### src/rtl/inc16_arbiter.sv
// rtl/inc16_arbiter.sv - four-requester arbiter sharing one ripple incrementer
//
// Purpose:
//   Arbitrates among four requesters. The winner's operand is incremented by
//   one through a single shared W-bit ripple incrementer, and the result is
//   returned with the owner's index. Handling is strictly one operation at a
//   time, using the states IDLE -> EXEC -> RESP.
//
// Configuration:
//   INC_ARB_ROUND_ROBIN_EN  defined   : round-robin arbitration. The search
//                                       starts at pointer P. On response
//                                       completion, P becomes rsp_id + 1.
//                           undefined : fixed priority, requester 0 highest.
//                                       No pointer state exists.
//
// Ports:
//   clk        in   clock; all state updates happen on the rising edge
//   rst_n      in   asynchronous active-low reset
//   req_valid  in   [3:0]     per-requester operand valid
//   req_data   in   [4*W-1:0] packed operands; requester i at [i*W +: W]
//   req_ready  out  [3:0]     one-hot grant; asserted only in IDLE
//   rsp_valid  out            result valid
//   rsp_data   out  [W-1:0]   operand + 1, modulo 2^W
//   rsp_id     out  [1:0]     index of the requester that owns rsp_data
//   rsp_carry  out            operand was all-ones
//   rsp_ready  in             consumer accepts the result
//   busy       out            FSM is not in IDLE

module inc16_arbiter #(
  parameter int W = 16
) (
  input  logic           clk,
  input  logic           rst_n,
  input  logic [3:0]     req_valid,
  input  logic [4*W-1:0] req_data,
  output logic [3:0]     req_ready,
  output logic           rsp_valid,
  output logic [W-1:0]   rsp_data,
  output logic [1:0]     rsp_id,
  output logic           rsp_carry,
  input  logic           rsp_ready,
  output logic           busy
);

  typedef enum logic [1:0] {
    IDLE = 2'd0,
    EXEC = 2'd1,
    RESP = 2'd2
  } state_t;

  state_t state, state_next;

  logic         grant_any;
  logic [1:0]   grant_idx;
  logic [3:0]   grant_oh;
  logic [W-1:0] grant_op;
  logic         accept;

  logic [W-1:0] op_q;
  logic [1:0]   id_q;

  logic [W:0]   chain;
  logic [W-1:0] inc_sum;

  // ---------------------------------------------------------------------
  // Arbitration
  // ---------------------------------------------------------------------
`ifdef INC_ARB_ROUND_ROBIN_EN
  logic [1:0] ptr;

  // The walk runs from the farthest candidate back to the pointer, so the
  // candidate closest to ptr is written last and therefore wins.
  always_comb begin
    logic [1:0] cand;
    grant_any = 1'b0;
    grant_idx = 2'd0;
    cand      = 2'd0;
    for (int k = 3; k >= 0; k--) begin
      cand = ptr + 2'(k);
      if (req_valid[cand]) begin
        grant_any = 1'b1;
        grant_idx = cand;
      end
    end
  end

  always_ff @(posedge clk or negedge rst_n) begin
    if (!rst_n) begin
      ptr <= 2'd0;
    end else if (state == RESP && rsp_valid && rsp_ready) begin
      ptr <= rsp_id + 2'd1;
    end
  end
`else
  always_comb begin
    grant_any = |req_valid;
    grant_idx = 2'd0;
    if (req_valid[0])      grant_idx = 2'd0;
    else if (req_valid[1]) grant_idx = 2'd1;
    else if (req_valid[2]) grant_idx = 2'd2;
    else if (req_valid[3]) grant_idx = 2'd3;
  end
`endif

  assign grant_oh = grant_any ? (4'b0001 << grant_idx) : 4'b0000;

  // Gating on rst_n keeps req_ready low throughout reset. It also means the
  // first accept can only land on an edge where rst_n is already high.
  assign accept = (state == IDLE) && rst_n && grant_any;

  always_comb begin
    grant_op = req_data[0 +: W];
    case (grant_idx)
      2'd0: grant_op = req_data[0*W +: W];
      2'd1: grant_op = req_data[1*W +: W];
      2'd2: grant_op = req_data[2*W +: W];
      2'd3: grant_op = req_data[3*W +: W];
      default: grant_op = req_data[0 +: W];
    endcase
  end

  // ---------------------------------------------------------------------
  // Shared ripple incrementer: each bit's carry-in is the AND of all lower
  // operand bits.
  // ---------------------------------------------------------------------
  assign chain[0] = 1'b1;
  genvar gi;
  generate
    for (gi = 0; gi < W; gi++) begin : g_ripple
      assign chain[gi+1] = op_q[gi] & chain[gi];
    end
  endgenerate
  assign inc_sum = op_q ^ chain[W-1:0];

  // ---------------------------------------------------------------------
  // FSM
  // ---------------------------------------------------------------------
  always_ff @(posedge clk or negedge rst_n) begin
    if (!rst_n) state <= IDLE;
    else        state <= state_next;
  end

  always_comb begin
    state_next = state;
    req_ready  = 4'b0000;
    busy       = 1'b0;
    case (state)
      IDLE: begin
        req_ready = rst_n ? grant_oh : 4'b0000;
        if (accept) state_next = EXEC;
      end
      EXEC: begin
        busy       = 1'b1;
        state_next = RESP;
      end
      RESP: begin
        busy = 1'b1;
        // req_ready stays low here, so completion and a new accept never
        // share a cycle.
        if (rsp_valid && rsp_ready) state_next = IDLE;
      end
      default: state_next = IDLE;
    endcase
  end

  // ---------------------------------------------------------------------
  // Datapath registers
  // ---------------------------------------------------------------------
  always_ff @(posedge clk or negedge rst_n) begin
    if (!rst_n) begin
      op_q      <= '0;
      id_q      <= 2'd0;
      rsp_valid <= 1'b0;
      rsp_data  <= '0;
      rsp_id    <= 2'd0;
      rsp_carry <= 1'b0;
    end else begin
      if (accept) begin
        op_q <= grant_op;
        id_q <= grant_idx;
      end
      if (state == EXEC) begin
        rsp_data  <= inc_sum;
        rsp_carry <= chain[W];
        rsp_id    <= id_q;
        rsp_valid <= 1'b1;
      end else if (state == RESP && rsp_ready) begin
        // rsp_data, rsp_id and rsp_carry keep their last values.
        rsp_valid <= 1'b0;
      end
    end
  end

endmodule

### config.mk
export PLATFORM = ihp-sg13g2
export DESIGN_NAME = inc16_arbiter
export DESIGN_NICKNAME = d
export VERILOG_FILES = /design/src/rtl/inc16_arbiter.sv
export SDC_FILE = /design/constraint.sdc
export NUM_CORES = 1
export LEC_CHECK = 0
export BUFFER_PORTS_ARGS = -buffer_cell sg13g2_buf_2
export CORE_ASPECT_RATIO = 0.8
export CORE_MARGIN = 20
export CORE_UTILIZATION = 46
export DETAILED_ROUTE_END_ITERATION = 10
export PLACE_DENSITY = 0.87
export SYNTH_ARGS = -nofsm -noshare
export SYNTH_HDL_FRONTEND = slang
export SYNTH_SLANG_ARGS = --single-unit
### constraint.sdc
create_clock -name clk -period 1 [get_ports clk]
set_input_delay 0.1 -clock clk [delete_from_list [all_inputs] [get_ports clk]]
set_output_delay 0.1 -clock clk [all_outputs]
set_load 0.01 [all_outputs]
==> impl_metrics.json, run 1 <==
{
  "ioPinCount": 96,
  "r2r_slack_ns": -0.03,
  "setup_viol": 2,
  "hold_end": "id_q[0]",
  "antenna_found_initial": 0,
  "pwr-share-seq": 0.562,
  "fin_ws_ns": -0.0255,
  "cts_sinks": 40,
  "synth.distinct_cells": 30,
  "grt.overflow.total": 0,
  "synth_top_cells_by_area": "dfrbpq_1 46%, nand3_1 7.6%, mux2_1 7.2%, o21ai_1 7.0%, nand2_1 6.3%",
  "min_period_over_period": 1.03,
  "design_area_um2": 5750,
  "yosysMostFrequentCell": "dfrbpq_1",
  "numCtsBuffers": 9,
  "dr.pass1.iters": 4,
  "core.rowCount": 22,
  "areaGrowthSynthToFinish_pct": 34.6,
  "detailed_place.area_um2": 5460,
  "gp_congestion": 0.585,
  "drv_cap": 0,
  "drv_fanout": 0,
  "synth_commonest_cells": "40 x dfrbpq_1, 37 x nand2_1, 36 x nand3_1",
  "hpwlAfterDp_um": 9060,
  "rsz0062_at_grt": "true",
  "cts.clk_slew.worst_paths_ns": 0.04,
  "switching_power_mw": 1.62,
  "drt.antenna.violating_nets": 0,
  "timing.rr.end": "rsp_carry",
  "initial_core_util": 0.478,
  "relSlewSlack": 0.862,
  "power_frac_comb": 0.332,
  "dieArea_um2": 18700,
  "finalHoldViolCount": 0,
  "synth-main-ff-cell": "dfrbpq_1",
  "violations": "setup timing",
  "p_int_mw": 4.56,
  "netlist.area_leader.share": 0.458,
  "drt-total-wl_um": 11100,
  "power_per_cell_area_nw_per_um2": 1070,
  "nWellTaps": 0,
  "final_core_util": 0.643,
  "grt_max_degree": 9,
  "via_per_inst": 5.92,
  "wl_per_cell_um": 26.9,
  "switching_share": 0.262,
  "cts-root-buf": "buf_4",
  "reg2reg_depth": 5,
  "final_layout_size_suffix_gt1_frac": 0.345,
  "tritoncts": "built",
  "fin_tns_setup_ns": -0.0288,
  "ys_ff_latch": 40,
  "fmax_mhz": 975,
  "die_width_um": 148,
  "netlist_area_um2": 4270,
  "tightest_slew_ns": 0.345,
  "cts_max_path_buffers": 2,
  "ir_drop_mv": 14.3,
  "path_max_fanout": 7,
  "h-tree-depth": 3,
  "syn_avg_cell_area_um2": 16.2,
  "drc_errors": 0,
  "coreArea_um2": 8940,
  "r2r-start": "state[1]",
  "die_h_um": 126,
  "hold_depth": 3,
  "critPathKind": "reg -> reg",
  "p_total_mw": 6.18,
  "arrival_ns": 1.12,
  "syn_inst": 264,
  "vias": 2458,
  "slew_viol_final": 0,
  "grt_pass1_wl_um": 16500,
  "drt_iter0_markers": 135,
  "hold_buffers": 0,
  "placedCellCount": 395,
  "critPathLaunchType": "flip-flop",
  "grt_pass1_vias": 2516,
  "cp.required_ns": 1.09,
  "track_usage": 0.0795,
  "synth.yosys.seq_area_share": 0.458,
  "insertion_delay_ns": 0.22,
  "hold_class": "in -> reg",
  "place_ws_ns": -0.0490,
  "timing.hold.ws_ns": 0.109,
  "port_buffers": 95,
  "yosysTopAreaCell": "dfrbpq_1",
  "finalClockSkew_ns": 0.00469,
  "stdcell_count": 415,
  "hold_start": "req_valid[1]",
  "clkPwrFrac": 0.106,
  "outcome": "complete, but fails checks",
  "fin_nets": 488,
  "post-route-min-period_ns": 1.03,
  "yosysWarnings": 1,
  "syn_nets": 335,
  "worstSetupEndpointType": "flip-flop",
  "power.leakage_nw": 234,
  "diodes": 0
}
routing by layer:
layer,vias to the layer above,GRT usage,wire length (um),share of wire
Metal5,-,0,0,0
Metal4,0,0.00177,413,0.037
Metal3,65,0.126,4860,0.44
Metal2,1114,0.200,5870,0.53
Metal1,1279,-,-,-
layout make-up:
type                       count  area, um^2
clock buffer                   9         131
fill                         466        3190
inverter                      10        54.4
multi-input combinational    196        2100
sequential                    40        1970
timing repair buffer         160        1500
power by group through the flow:
stage               registers [mW]  clock network [mW]  logic [mW]
finish                        3.47               0.656        2.05
floorplan                     3.55                   0        1.01
global route                  3.54               0.730        2.26
detailed placement            3.48                   0        1.94
global placement              3.46                   0        1.87
CTS                           3.47               0.666        1.97
worst max-delay path: stages (launching register included):
cell      delay (ns)
dfrbpq_2        0.20
buf_1           0.08
buf_1           0.08
nor2b_1         0.28
nand4_1         0.20
o21ai_1         0.06
worst max path at each step:
stage	start	end	slack [ns]	cells past startpoint
final	state[1]	rsp_carry	-0.03	5
after global routing	state[1]	rsp_carry	-0.10	5
after detailed placement	op_q[3]	rsp_carry	-0.05	5
after CTS	op_q[10]	rsp_data[13]	-0.005	5
after global placement	op_q[3]	rsp_carry	0.04	5
after floorplan	op_q[0]	rsp_data[13]	0.01	5
cell families (layout without fill, tap and decap cells):
logic type | after synthesis | count (layout) | synth area share
XOR/XNOR | 13 | 13 | 0.0441
AND/OR/NAND/NOR | 125 | 125 | 0.270
multiplexers | 18 | 18 | 0.0768
AO/OA/AOI/OAI | 40 | 40 | 0.0870
buffers and inverters | 28 | 179 | 0.0632
flip-flops | 40 | 40 | 0.458
placed cells by master (no fill, tap or decap), drive strengths merged:
cell	n
nand2b	2
a221oi	1
nand2	37
and3	2
xnor2	11
buf	169
nor4	4
or2	2
o21ai	33
inv	10
nor3	6
nor2b	3
mux2	18
and2	3
nand4	21
dfrbpq	40
xor2	2
nor2	6
a21oi	5
nand3b	3
nand3	36
a21o	1
timing repair:
item | 4_1_cts | 5_1_grt
pin swaps | 3 | 9
gates cloned | 0 | 0
endpoints found under the hold margin | 0 | 0
setup buffers | 3 | 8
resized for setup | 8 | 8
endpoints found under the setup margin | 10 | 15
sequential cells by signal (all words and copies together) (netlist names):
name,cells
rsp_data,16
rsp_carry,1
rsp_id,2
state,2
op_q,16
rsp_valid,1
id_q,2
Note: power is estimated with default switching activity, not from simulation.
==> run 2: changes to the inputs <==
==> config.mk (replaced) <==
export PLATFORM = ihp-sg13g2
export DESIGN_NAME = inc16_arbiter
export DESIGN_NICKNAME = d
export VERILOG_FILES = /design/src/rtl/inc16_arbiter.sv
export SDC_FILE = /design/constraint.sdc
export NUM_CORES = 1
export LEC_CHECK = 0
export CORE_ASPECT_RATIO = 0.8
export CORE_MARGIN = 20
export CORE_UTILIZATION = 56
export DETAILED_ROUTE_END_ITERATION = 10
export DONT_BUFFER_PORTS = 1
export PLACE_DENSITY = 0.83
export SYNTH_ARGS = -nofsm -noshare
export SYNTH_HDL_FRONTEND = slang
export SYNTH_SLANG_ARGS = --single-unit
==> run 2 against run 1 <==
  * The run ends with fanout limit unresolved
  * Via count down 20%
  * Total power is 7.8% lower
  * Cell count fell by 27%
  * Clock power is essentially flat
  * Sequential share of layout area grew 7.9 points
  * Wire length down 16%
  * Register-to-register slack gained 0.06 ns
  * Critical path type unchanged
  * Critical endpoint is now rsp_data[9]
==> impl_metrics.json, run 2 (synthesis gave the netlist of run 1 again) <==
{
  "outcome": "complete, but fails checks",
  "violations": "fanout limit",
  "grt.overflow.total": 0,
  "insertion_delay_ns": 0.23,
  "finalHoldViolCount": 0,
  "drt_iter0_markers": 159,
  "post-route-min-period_ns": 0.962,
  "mostFrequentLayoutCells": "36 x nand3_1, 36 x nand2_1, 36 x dfrbpq_1, 33 x o21ai_1, 32 x buf_1",
  "power.leakage_nw": 171,
  "worstSetupEndpointType": "flip-flop",
  "min_period_over_period": 0.962,
  "rsz0062_at_grt": "true",
  "slew_viol_final": 0,
  "vias": 1974,
  "relSlewSlack": 0.919,
  "crit_chain": "nand3_1, buf_2, nor3_2, xnor2_1, o21ai_1",
  "tightest_slew_ns": 0.202,
  "nWellTaps": 0,
  "cts_max_path_buffers": 2,
  "cts.clk_slew.worst_paths_ns": 0.04,
  "reg_top3": "op_q: 16 flops, rsp_data: 16 flops",
  "hpwlAfterDp_um": 7350,
  "arrival_ns": 1.06,
  "drt-total-wl_um": 9340,
  "grt_pass1_vias": 2008,
  "hold_class": "in -> reg",
  "numCtsBuffers": 9,
  "cp_top_family": "simple AND/OR/NAND/NOR gates",
  "fin_tns_setup_ns": 0,
  "drt.antenna.violating_nets": 0,
  "cpMaxStageDelayCell": "nand3_1",
  "diodes": 0,
  "tritoncts": "built",
  "cp-startpoint": "op_q[6]",
  "drv_fanout": 1,
  "fin_nets": 375,
  "critPathBufInv": 1,
  "grt_pass1_wl_um": 13700,
  "power_per_cell_area_nw_per_um2": 1220,
  "final_core_util": 0.668,
  "die_width_um": 138,
  "metal2_length_um": 4260,
  "die_h_um": 118,
  "track_usage": 0.0774,
  "core.rowCount": 19,
  "dr.pass1.iters": 4,
  "initial_core_util": 0.611,
  "wl_metal3_um": 4970,
  "h-tree-depth": 3,
  "critPathLaunchType": "flip-flop",
  "wl_per_cell_um": 30.9,
  "cts-root-buf": "buf_4",
  "slowest_delay_ns": 0.20,
  "dieArea_um2": 16300,
  "coreArea_um2": 7000,
  "drc_errors": 0,
  "hold_start": "rsp_ready",
  "drv_cap": 0,
  "dr_wl_metal4_um": 112,
  "areaGrowthSynthToFinish_pct": 9.42,
  "setup_viol": 0,
  "fmax_mhz": 1040,
  "final_layout_size_suffix_gt1_frac": 0.129,
  "critPathKind": "reg -> reg",
  "cts_sinks": 40,
  "ioPinCount": 96,
  "r2r-start": "op_q[6]",
  "via_per_inst": 6.54,
  "path_max_fanout": 4,
  "gp_congestion": 0.636,
  "antenna_found_initial": 0,
  "cp.required_ns": 1.10,
  "ir_drop_mv": 9.55,
  "grt_max_degree": 42,
  "port_buffers": 0,
  "timing.hold.ws_ns": 0.0255,
  "finalClockSkew_ns": 0.00491
}
==> run 2: area by class of cell <==
class / count / area (um^2)
inverter: 10 / 54.4
fill: 341 / 2320
timing repair buffer: 47 / 441
sequential: 40 / 1970
clock buffer: 9 / 131
multi-input combinational: 196 / 2080
==> run 2: what timing repair did <==
item	4_1_cts	5_1_grt
pin swaps	3	3
hold endpoints to repair	1	40
setup buffers	4	2
cloned	0	0
gates resized for setup	7	15
hold buffers	2	1
setup endpoints to repair	9	30
==> run 2: path summary, 6_finish.rpt <==
path / to / slack, ns / depth (start not counted)
max: rsp_data[9] / 0.04 / 5
min: state[1] / 0.03 / 2
max reg2reg: rsp_data[9] / 0.04 / 5
min reg2reg: id_q[1] / 0.31 / 2
max in group asynchronous: rsp_data[3] / 0.88 / 1
min in group asynchronous: rsp_data[12] / 0.09 / 1
==> run 2: per-layer routing <==
layer   global-route usage  share of wire  vias to the layer above
Metal2               0.167           0.46                      900
Metal3               0.144           0.53                       32
Metal5                   0              0                        -
Metal4                   0          0.012                        0
Metal1                   -              -                     1042
==> run 2: report_power, final <==
group | switching [mW] | internal (mW)
logic | 0.742 | 0.740
registers | 0.379 | 3.18
clock network | 0.325 | 0.329
total | 1.45 | 4.25
==> run 2: metrics by stage <==
step / power, mW / worst slack [ns] / instance area, um^2 / instances
after floorplan: 4.56 / 0.0108 / 4270 / 264
after global routing: 6.00 / -0.0422 / 4680 / 302
after global placement: 4.90 / 0.0336 / 4360 / 286
after detailed placement: 4.96 / -0.00899 / 4360 / 286
final: 5.70 / 0.0376 / 4680 / 302
after CTS: 5.67 / 0.000147 / 4590 / 301
